File: src/rtl/reg_writeback_ctrl.sv
// reg_writeback_ctrl: write-side initiator for the register file.
// It accepts ALU results and data-cache load results, and it holds the core
// while a cache miss is outstanding. It sign- or zero-extends sub-word loads,
// then drives the register file write port from registers one cycle later.
module reg_writeback_ctrl #(
    parameter int XLEN   = 32,
    parameter int REG_AW = 5,
    parameter int CNT_W  = 16
) (
    input  logic              clk,
    input  logic              reset,
    input  logic              alu_valid,
    input  logic [REG_AW-1:0] alu_rd,
    input  logic [XLEN-1:0]   alu_result,
    input  logic              load_req,
    input  logic [REG_AW-1:0] load_rd,
    input  logic [2:0]        load_funct3,
    input  logic [1:0]        load_addr_lo,
    input  logic              mem_ready,
    input  logic [XLEN-1:0]   mem_rdata,
    output logic              stall_out,
    output logic              rf_write_en,
    output logic [REG_AW-1:0] rf_write_register,
    output logic [XLEN-1:0]   rf_write_data,
    output logic [CNT_W-1:0]  stall_cycles
);

    typedef enum logic [1:0] {
        IDLE     = 2'd0,
        WAIT_MEM = 2'd1,
        WRITE    = 2'd2
    } state_t;

    localparam logic [2:0] F3_LB  = 3'b000;
    localparam logic [2:0] F3_LH  = 3'b001;
    localparam logic [2:0] F3_LW  = 3'b010;
    localparam logic [2:0] F3_LBU = 3'b100;
    localparam logic [2:0] F3_LHU = 3'b101;

    state_t state, state_next;

    // Load parameters held while waiting for a cache miss to resolve
    logic [REG_AW-1:0] pend_rd;
    logic [2:0]        pend_funct3;
    logic [1:0]        pend_addr_lo;

    // Combinational decisions that the registers below consume
    logic              cap_en;
    logic [REG_AW-1:0] cap_rd;
    logic [XLEN-1:0]   cap_data;
    logic              pend_load;

    // The function selects a byte or halfword lane from the aligned word.
    // LB and LH sign-extend. LBU and LHU zero-extend. LW and unknown codes
    // pass the word through unchanged.
    function automatic logic [XLEN-1:0] extract_load(
        input logic [2:0]      f3,
        input logic [1:0]      lo,
        input logic [XLEN-1:0] word
    );
        logic [7:0]      b;
        logic [15:0]     h;
        logic [XLEN-1:0] r;
        b = word[8*lo +: 8];
        h = word[16*lo[1] +: 16];
        case (f3)
            F3_LB:   r = {{(XLEN-8){b[7]}}, b};
            F3_LBU:  r = {{(XLEN-8){1'b0}}, b};
            F3_LH:   r = {{(XLEN-16){h[15]}}, h};
            F3_LHU:  r = {{(XLEN-16){1'b0}}, h};
            F3_LW:   r = word;
            default: r = word;
        endcase
        return r;
    endfunction

    // State register; reset abandons any pending write
    always_ff @(posedge clk or posedge reset) begin
        if (reset) state <= IDLE;
        else       state <= state_next;
    end

    // Next state and capture decisions. IDLE and WRITE accept new work identically.
    always_comb begin
        state_next = state;
        cap_en     = 1'b0;
        cap_rd     = '0;
        cap_data   = '0;
        pend_load  = 1'b0;
        case (state)
            IDLE, WRITE: begin
                state_next = IDLE;
                if (load_req) begin
                    if (mem_ready) begin
                        cap_en     = 1'b1;
                        cap_rd     = load_rd;
                        cap_data   = extract_load(load_funct3, load_addr_lo, mem_rdata);
                        state_next = WRITE;
                    end else begin
                        pend_load  = 1'b1;
                        state_next = WAIT_MEM;
                    end
                end else if (alu_valid) begin
                    cap_en     = 1'b1;
                    cap_rd     = alu_rd;
                    cap_data   = alu_result;
                    state_next = WRITE;
                end
            end
            WAIT_MEM: begin
                if (mem_ready) begin
                    cap_en     = 1'b1;
                    cap_rd     = pend_rd;
                    cap_data   = extract_load(pend_funct3, pend_addr_lo, mem_rdata);
                    state_next = WRITE;
                end
            end
            default: state_next = IDLE;
        endcase
    end

    // Stall while a miss is outstanding, including the cycle the miss is first seen
    always_comb begin
        stall_out = (state == WAIT_MEM) ||
                    ((state == IDLE || state == WRITE) && load_req && !mem_ready);
    end

    // Hold the load parameters of a missed load until the cache answers
    always_ff @(posedge clk or posedge reset) begin
        if (reset) begin
            pend_rd      <= '0;
            pend_funct3  <= '0;
            pend_addr_lo <= '0;
        end else if (pend_load) begin
            pend_rd      <= load_rd;
            pend_funct3  <= load_funct3;
            pend_addr_lo <= load_addr_lo;
        end
    end

    // Register the write port. Writes to x0 are suppressed, and address and data
    // keep their last values whenever no write is issued.
    always_ff @(posedge clk or posedge reset) begin
        if (reset) begin
            rf_write_en       <= 1'b0;
            rf_write_register <= '0;
            rf_write_data     <= '0;
        end else begin
            rf_write_en <= cap_en && (cap_rd != '0);
            if (cap_en && (cap_rd != '0)) begin
                rf_write_register <= cap_rd;
                rf_write_data     <= cap_data;
            end
        end
    end

    // Count the cycles spent in WAIT_MEM, saturating at all-ones
    always_ff @(posedge clk or posedge reset) begin
        if (reset)
            stall_cycles <= '0;
        else if (state == WAIT_MEM && stall_cycles != {CNT_W{1'b1}})
            stall_cycles <= stall_cycles + 1'b1;
    end

endmodule

File: config.mk
export PLATFORM = ihp-sg13g2
export DESIGN_NAME = reg_writeback_ctrl
export DESIGN_NICKNAME = d
export VERILOG_FILES = /design/src/rtl/reg_writeback_ctrl.sv
export SDC_FILE = /design/constraint.sdc
export NUM_CORES = 1
export LEC_CHECK = 0
export BUFFER_PORTS_ARGS = -buffer_cell sg13g2_buf_4
export CORE_MARGIN = 17
export CORE_UTILIZATION = 60
export DETAILED_ROUTE_END_ITERATION = 10
export GPL_ROUTABILITY_DRIVEN = 0
export GPL_TIMING_DRIVEN = 1
export PLACE_DENSITY = 0.95
export SYNTH_ARGS = -nofsm -noshare
export SYNTH_HDL_FRONTEND = slang
export SYNTH_SLANG_ARGS = --single-unit
File: constraint.sdc
create_clock -name clk -period 2.6 [get_ports clk]
set_input_delay 0.39 -clock clk [delete_from_list [all_inputs] [get_ports clk]]
set_output_delay 0.39 -clock clk [all_outputs]
set_load 0.005 [all_outputs]
==> results.ini, run 1 <==
[route]
ant_nets=0
metal2Wirelength_mm=11.47
drc_errors=0
routed_wirelength_mm=24.34
vias=5493
avgRoutedWirePerCell_um=31.98
dr_wl_metal3_mm=9.859
drt_iter0_markers=478
wl_metal4_mm=2.890
drt-pass1-iter-count=4
vias_per_cell=7.218

[setup_path]
critPathTopFamily=simple AND/OR/NAND/NOR gates
cp.required_ns=2.82
cp-end-kind=flip-flop
cp_slowest_cell=nand3b_1
cp.arrival_ns=2.33
crit_type=flip-flop to flip-flop
path_max_fanout=8
crit_chain=buf_1 > nand3b_1 > nand2b_1 > nor4_2 > buf_1 > a21oi_2 > o21ai_1 > mux2_1
start_kind=flip-flop
critPathBufInv=2
timing.rr.start=state[0]
rrSetupSlack_ns=0.49
slowest_delay_ns=0.44
r2r-end=rf_write_data[22]
r2r_cells=8
crit_top_cell=buf_1

[die]
rows=31
core_um2=14290
die_h_um=156.4
die_area_um2=24460
die_width_um=156.4
taps=0
start_util=0.6290
ios=139

[logic_synthesis]
syn_area_per_cell_um2=15.39
synth_seq_cells=66
synth_area_um2=8987
synthMostInstantiatedCell=dfrbpq_1
ys_types=37
synthTopCellsByCount=dfrbpq_1, mux2_1, a21oi_1, o21ai_1, nand2_1
yosysSeqAreaShare=0.3598
synth_area_leaders=dfrbpq_1, mux2_1, a21oi_1
ys_warn_count=1
syn_nets=668
synth.top_cell.area_share=0.3598
syn_inst=584
yosys.area.top_type=dfrbpq_1
synth_flop_cell=dfrbpq_1

[clock_tree]
post_cts_resized=0
cts-htree-levels=4
cts-root-buf=buf_4
cts_made_buffers=17
hold_buffers=0
clockBufferDepth=2
cts_tree=built
clk_latency_ns=0.34
cts.sinks=66
postCtsSetupBuffers=0
clk_pin_slew_ns=0.03

[global_routing]
antenna_found_initial=0
grt_max_degree=17
gr-usage-all-layers=0.1339
grt_pass1_wl_mm=36.84
grt-ovfl-total=0
grt_pass1_vias=5177

[sta]
timing.fmax_mhz=474.3
setup_tns_ns=0
hold_viol_final=0
drv_slew=0
whs_ns=0.1986
maxSlewHeadroom=0.8186
finClkSkew_ns=0.008518
setup_violations=0
period_needed_ns=2.108
rsz0062_at_grt=no
fin_crit_sh=0.8108
drv_fanout=1
worst_pin_slew_ns=0.4549

[place]
dpl.cell_count=730
portBuffers=138
hpwlAfterDp_mm=19.44

[hold_path]
hold_end=state[0]
hold_path_startpoint=mem_ready
holdPathStages=2
hold_class=primary input to flip-flop

[job]
cap_violations=0

[cells_and_area]
synthToLayoutAreaGrowth_pct=25.50
final_cell_count_no_fill=761
antenna_cells=0
drive_gt1_frac=0.2313
layout.nets=833

[power]
power_w=0.003148
leakagePower_nw=291.1
p_per_area_nw_per_um2=279.1
max-vdd-ir-drop_uv=7446

[outcome]
violations=fanout limit
status=finished with violations

-- metal layers --
metal	part of all wire	vias to the layer above	global-route usage
Metal1	-	2514	-
Metal2	0.47	2484	0.3453
Metal3	0.41	476	0.1942
Metal4	0.12	19	0.01452
Metal5	0.0046	-	0
-- stage by stage --
| step | cell area [um^2] | util | worst slack, ns |
|---|---|---|---|
| floorplan | 8987 | - | 0.8478 |
| global placement | 10810 | 0.7567 | 0.4830 |
| detailed placement | 10810 | 0.7567 | 0.3856 |
| CTS | 11280 | 0.7894 | 0.6009 |
| global route | 11280 | 0.7894 | 0.4248 |
| finish | 11280 | 0.7894 | 0.4918 |
-- final cells by class --
type                       instances  area, um^2
multi-input combinational        448        5037
sequential                        66        3233
fill                             545        3008
timing repair buffer             200        2453
clock buffer                      17       391.9
inverter                          16       87.09
clock inverter                    14       76.20
-- where the power goes --
part	switching, W	internal [W]
combinational	0.000323	0.000388
sequential	0.0000790	0.00156
clock	0.000320	0.000480
total	0.000722	0.00243
-- placed cells by master, fill, tap and decap left out, types with 6 or more instances in the layout --
master,instances
nand2_1,36
a21o_1,15
nor4_1,6
and2_1,6
a221oi_1,25
a21oi_2,10
nor3_1,9
o21ai_1,51
dfrbpq_1,66
nand3_1,27
buf_8,16
nor2b_1,23
nor2_1,15
a22oi_1,18
xnor2_1,7
nand2b_1,18
inv_1,30
a21oi_1,53
buf_1,62
or2_1,29
nand3b_1,9
nand4_1,8
buf_4,139
mux2_1,56
-- worst max path at each step --
stage / startpoint / end / slack (ns) / cells after the start
3_3_place_gp: mem_ready / rf_write_data[16] / 0.48 / 9
2_1_floorplan: reset / pend_addr_lo[0] / 0.85 / 1
4_1_cts: state[0] / rf_write_data[22] / 0.60 / 8
3_5_place_dp: load_req / rf_write_data[26] / 0.39 / 10
5_1_grt: state[0] / rf_write_data[26] / 0.42 / 9
6_report: state[0] / rf_write_data[22] / 0.49 / 8
-- cell families after synthesis --
family	count (synthesis)	share of synthesized area
multiplexers	59	0.1218
buffers and inverters	70	0.07976
AO/OA/AOI/OAI	172	0.2045
AND/OR/NAND/NOR	208	0.2197
flip-flops	66	0.3598
XOR/XNOR	9	0.01454
-- flip-flops by register name, indices dropped and copies added (netlist names) --
register           count
stall_cycles          16
rf_write_register      5
rf_write_data         32
state                  2
rf_write_en            1
pend_rd                5
pend_addr_lo           2
pend_funct3            3
(Power assumes the default switching activity.)
==> inputs of run 2 (changes only) <==
--- a/config.mk
+++ b/config.mk
@@ -7,11 +7,11 @@
 export LEC_CHECK = 0
 export BUFFER_PORTS_ARGS = -buffer_cell sg13g2_buf_4
 export CORE_MARGIN = 17
-export CORE_UTILIZATION = 60
+export CORE_UTILIZATION = 56
 export DETAILED_ROUTE_END_ITERATION = 10
 export GPL_ROUTABILITY_DRIVEN = 0
 export GPL_TIMING_DRIVEN = 1
-export PLACE_DENSITY = 0.95
+export PLACE_DENSITY = 0.92
 export SYNTH_ARGS = -nofsm -noshare
 export SYNTH_HDL_FRONTEND = slang
 export SYNTH_SLANG_ARGS = --single-unit
==> constraint.sdc (replaced) <==
create_clock -name clk -period 2.2 [get_ports clk]
set_input_delay 0.33 -clock clk [delete_from_list [all_inputs] [get_ports clk]]
set_output_delay 0.33 -clock clk [all_outputs]
set_load 0.005 [all_outputs]
==> results.ini, run 2 (same netlist as run 1, synthesis figures left out) <==
[outcome]
status=finished with violations  ; unchanged
violations=fanout limit  ; unchanged

[cells_and_area]
layout.nets=835  ; was 833
drive_gt1_frac=0.2333  ; was 0.2313
largest_reg_flops=32  ; unchanged
synthToLayoutAreaGrowth_pct=25.76  ; was 25.50%
antenna_cells=0  ; unchanged
final_common_cell=buf_4  ; unchanged
regMostFlops=rf_write_data  ; unchanged
top_regs=rf_write_data (32), stall_cycles (16)  ; unchanged
final_cell_mix=buf_4, dfrbpq_1, buf_1  ; unchanged

[clock_tree]
cts_tree=built  ; unchanged
hold_buffers=0  ; unchanged
clk_pin_slew_ns=0.04  ; was 0.03 ns
cts-root-buf=buf_4  ; unchanged
cts-htree-levels=4  ; unchanged
clockBufferDepth=2  ; unchanged
clk_latency_ns=0.34  ; about the same
postCtsSetupBuffers=0  ; unchanged
post_cts_resized=0  ; unchanged
cts.sinks=66  ; unchanged
cts_made_buffers=17  ; unchanged

[sta]
drv_fanout=1  ; unchanged
rsz0062_at_grt=no  ; unchanged
period_needed_ns=1.942
setup_violations=0  ; unchanged
setup_tns_ns=0  ; unchanged
hold_viol_final=0  ; unchanged
maxSlewHeadroom=0.8530  ; was 0.8186
worst_pin_slew_ns=0.3685  ; was 0.4549 ns
timing.final.ws_setup_ns=0.2575  ; was 0.4918 ns
timing.fmax_mhz=514.8
finClkSkew_ns=0.009134  ; was 0.008518 ns
fin_crit_sh=0.8829
drv_slew=0  ; unchanged

[global_routing]
grt_pass1_wl_mm=36.05  ; was 36.84 mm
grt-ovfl-total=0  ; unchanged
gr-usage-all-layers=0.1218  ; was 0.1339
grt_pass1_vias=5120  ; was 5177
antenna_found_initial=0  ; unchanged
grt_max_degree=17  ; unchanged

[route]
dr_wl_metal3_mm=9.832  ; was 9.859 mm
wl_metal4_mm=2.101  ; was 2.890 mm
metal2Wirelength_mm=11.58  ; was 11.47 mm
drt-pass1-iter-count=4  ; unchanged
top_layer=Metal5  ; unchanged
drc_errors=0  ; unchanged
routed_wirelength_mm=23.54  ; was 24.34 mm
vias_per_cell=7.034  ; was 7.218
avgRoutedWirePerCell_um=30.85  ; was 31.98 um
ant_nets=0  ; unchanged
vias=5367  ; was 5493
drt_iter0_markers=528  ; was 478

[power]
leakagePower_nw=375.9  ; was 291.1 nW
p_per_area_nw_per_um2=329.1  ; was 279.1 nW/um^2
power_w=0.003719  ; was 0.003148 W
max-vdd-ir-drop_uv=4900  ; was 7446 uV

[job]
cap_violations=0  ; unchanged

[place]
hpwlAfterDp_mm=18.66  ; was 19.44 mm
portBuffers=138  ; unchanged
pre_cts_ws_ns=0.4131  ; was 0.3856 ns

[setup_path]
path_max_fanout=8  ; unchanged
cp-end-kind=primary output  ; was flip-flop
timing.rr.start=state[0]  ; unchanged
crit_type=flip-flop to primary output  ; was flip-flop to flip-flop
startpoint=state[0]  ; unchanged
crit_chain=buf_1 > buf_1 > nor2b_1 > nor2b_1 > or2_1 > buf_4  ; was buf_1 > nand3b_1 > nand2b_1 > nor4_2 > buf_1 > a21oi_2 > o21ai_1 > mux2_1
cp.required_ns=1.87  ; was 2.82 ns
critPathBufInv=3  ; was 2
start_kind=flip-flop  ; unchanged
cp.arrival_ns=1.61  ; was 2.33 ns
cp_slowest_cell=nor2b_1  ; was nand3b_1
slowest_delay_ns=0.36  ; was 0.44 ns
critPathTopFamily=simple AND/OR/NAND/NOR gates  ; unchanged

[die]
taps=0  ; unchanged
rows=33  ; was 31
die_width_um=160.7  ; was 156.4 um
die_area_um2=25820  ; was 24460 um^2
ios=139  ; unchanged
start_util=0.5707  ; was 0.6290
core_um2=15750  ; was 14290 um^2
die_h_um=160.7  ; was 156.4 um

[hold_path]
hold_class=primary input to flip-flop  ; unchanged
hold_path_startpoint=mem_ready  ; unchanged

run 2: cell count changes in the layout (fill, tap and decap cells not counted), sizes merged:
cell	change
buf	+2
run 2: worst register-to-register path, stage by stage (launching register included):
cell and delay (ns):
dfrbpq_1 0.18, buf_1 0.17, buf_1 0.22, nand3b_1 0.16, nand2b_1 0.15, nor4_2 0.32, buf_1 0.25, a21oi_1 0.07
o21ai_1 0.06, mux2_1 0.12
run 2: cell type report:
type / instances / area [um^2]
clock buffer: 17 / 391.9
clock inverter: 14 / 76.20
fill: 683 / 4445
inverter: 16 / 87.09
multi-input combinational: 448 / 5037
sequential: 66 / 3233
timing repair buffer: 202 / 2477
run 2: per-layer routing:
layer / track usage / vias to the layer above
Metal5: 0 / -
Metal4: 0.01456 / 11
Metal3: 0.1799 / 365
Metal2: 0.3101 / 2471
Metal1: - / 2520
run 2: report_power, final:
group | switching [W] | internal [W] | total, W
Clock | 0.000382 | 0.000567 | 0.000950
Sequential | 0.0000868 | 0.00184 | 0.00193
Combinational | 0.000381 | 0.000460 | 0.000842
Total | 0.000850 | 0.00287 | 0.00372
run 2: worst paths after layout:
path	slack [ns]	depth (start not counted)	end
min in group asynchronous	0.31	2	rf_write_data[24]
worst max register to register	0.40	9	rf_write_data[30]
worst max-delay path	0.26	6	stall_out
worst min register to register	0.31	1	stall_cycles[12]
max in group asynchronous	1.24	5	stall_cycles[6]
worst min-delay path	0.14	2	state[0]
run 2: metrics by stage:
step                      utilization  hold slack (ns)  instance area [um^2]  cells
after floorplan                     -           0.2767                  8987    584
after global routing           0.7177           0.1327                 11300    763
after CTS                      0.7177           0.1309                 11300    763
after detailed placement       0.6880           0.2950                 10830    732
after global placement         0.6880           0.2820                 10830    732
final                          0.7177           0.1432                 11300    763
==> inputs of run 3 (changes only) <==
--- a/config.mk
+++ b/config.mk
@@ -6,7 +6,7 @@
 export NUM_CORES = 1
 export LEC_CHECK = 0
 export BUFFER_PORTS_ARGS = -buffer_cell sg13g2_buf_4
-export CORE_MARGIN = 17
+export CORE_MARGIN = 20
 export CORE_UTILIZATION = 56
 export DETAILED_ROUTE_END_ITERATION = 10
 export GPL_ROUTABILITY_DRIVEN = 0
==> results.ini, run 3 (same netlist as run 1, synthesis figures left out) <==
[setup_path]
r2r_cells=7  ; was 9
rrSetupSlack_ns=0.45  ; was 0.40 ns
crit_type=flip-flop to primary output  ; unchanged
slowest_delay_ns=0.33  ; was 0.36 ns
start_kind=flip-flop  ; unchanged
path_depth=5  ; was 6
critPathBufInv=2  ; was 3
cp.required_ns=1.87  ; about the same
path_max_fanout=7  ; was 8
critPathTopFamily=simple AND/OR/NAND/NOR gates  ; unchanged
cp-end-kind=primary output  ; unchanged
crit_chain=buf_1 > nor2b_1 > nor2b_1 > or2_1 > buf_4  ; was buf_1 > buf_1 > nor2b_1 > nor2b_1 > or2_1 > buf_4
cp_slowest_cell=nor2b_1  ; unchanged
crit_top_cell=nor2b_1
cp.arrival_ns=1.44  ; was 1.61 ns

[sta]
fin_crit_sh=0.8026  ; was 0.8829
timing.final.ws_setup_ns=0.4342  ; was 0.2575 ns
drv_fanout=1  ; unchanged
setup_tns_ns=0  ; unchanged
worst_pin_slew_ns=0.4409  ; was 0.3685 ns
drv_slew=0  ; unchanged
period_needed_ns=1.766  ; was 1.942 ns
rsz0062_at_grt=no  ; unchanged
whs_ns=0.1459  ; was 0.1432 ns
finClkSkew_ns=0.005803  ; was 0.009134 ns
maxSlewHeadroom=0.8242  ; was 0.8530
hold_viol_final=0  ; unchanged
timing.fmax_mhz=566.3  ; was 514.8 MHz
setup_violations=0  ; unchanged

[clock_tree]
cts_made_buffers=17  ; unchanged
clk_latency_ns=0.34  ; about the same
cts.sinks=66  ; unchanged
cts-htree-levels=4  ; unchanged
clockBufferDepth=2  ; unchanged
postCtsSetupBuffers=0  ; unchanged
cts-root-buf=buf_4  ; unchanged
hold_buffers=0  ; unchanged
clk_pin_slew_ns=0.03  ; was 0.04 ns
cts_tree=built  ; unchanged
post_cts_resized=0  ; unchanged

[route]
drt_iter0_markers=468  ; was 528
drt-pass1-iter-count=5  ; was 4
dr_wl_metal3_mm=9.981  ; was 9.832 mm
drc_errors=0  ; unchanged
avgRoutedWirePerCell_um=31.68  ; was 30.85 um
ant_nets=0  ; unchanged
wl_metal4_mm=2.267  ; was 2.101 mm
metal2Wirelength_mm=11.68  ; was 11.58 mm
routed_wirelength_mm=24.11  ; was 23.54 mm
vias_per_cell=7.030  ; was 7.034
vias=5350  ; was 5367

[die]
die_width_um=166.7  ; was 160.7 um
die_area_um2=27780  ; was 25820 um^2
die_h_um=166.7  ; was 160.7 um
taps=0  ; unchanged
core_um2=15270  ; was 15750 um^2
rows=32  ; was 33
start_util=0.5885  ; was 0.5707
ios=139  ; unchanged

[outcome]
status=finished with violations  ; unchanged
violations=fanout limit  ; unchanged

[global_routing]
grt_pass1_vias=5168  ; was 5120
grt-ovfl-total=0  ; unchanged
grt_pass1_wl_mm=37.02  ; was 36.05 mm
antenna_found_initial=0  ; unchanged
grt_max_degree=17  ; unchanged
gr-usage-all-layers=0.1163  ; was 0.1218

[cells_and_area]
synthToLayoutAreaGrowth_pct=25.50  ; was 25.76%
nFillCells=673  ; was 683
top_regs=rf_write_data (32), stall_cycles (16)  ; unchanged
utilization=0.7386  ; was 0.7177
final_cell_mix=buf_4, dfrbpq_1, buf_1  ; unchanged
drive_gt1_frac=0.2313  ; was 0.2333
largest_reg_flops=32  ; unchanged
layout.nets=833  ; was 835
antenna_cells=0  ; unchanged
regMostFlops=rf_write_data  ; unchanged
final_common_cell=buf_4  ; unchanged

[power]
p_per_area_nw_per_um2=329.0  ; was 329.1 nW/um^2
leakagePower_nw=339.7  ; was 375.9 nW
power_w=0.003710  ; was 0.003719 W
max-vdd-ir-drop_uv=6958  ; was 4900 uV

[place]
pre_cts_ws_ns=0.2648  ; was 0.4131 ns
hpwlAfterDp_mm=19.56  ; was 18.66 mm
portBuffers=138  ; unchanged

[hold_path]
hold_class=primary input to flip-flop  ; unchanged
holdPathStages=2  ; unchanged

[job]
cap_violations=0  ; unchanged

[run 3: changes by cell type in the layout (fill, tap and decap cells not counted)]
cell,before,now
buf_2,1,0
buf_4,140,139
[run 3: where the power goes]
part / switching, W / internal, W
Clock: 0.000378 / 0.000567
Combinational: 0.000379 / 0.000457
Sequential: 0.0000875 / 0.00184
[run 3: metal layers]
layer   global-route usage  part of all wire
Metal3              0.1735              0.41
Metal2              0.2983              0.48
Metal5                   0            0.0074
Metal4            0.008707             0.094
[run 3: path summary, 6_finish.rpt]
kind | start | end
worst min-delay path | mem_ready | state[0]
worst min register to register | stall_cycles[12] | stall_cycles[12]
max in group asynchronous | reset | state[0]
worst max register to register | state[0] | rf_write_data[20]
worst max-delay path | state[0] | stall_out
min in group asynchronous | reset | rf_write_data[27]
[run 3: final cells by class]
type                       count  area (um^2)  share of cell area
inverter                      16        87.09            0.007722
multi-input combinational    448         5037              0.4466
sequential                    66         3233              0.2867
timing repair buffer         200         2453              0.2175
clock inverter                14        76.20            0.006757
clock buffer                  17        391.9             0.03475
[run 3: stage by stage]
stage / cells / instance area [um^2]
finish: 761 / 11280
detailed placement: 730 / 10810
floorplan: 584 / 8987
global route: 761 / 11280
global placement: 730 / 10810
CTS: 761 / 11280
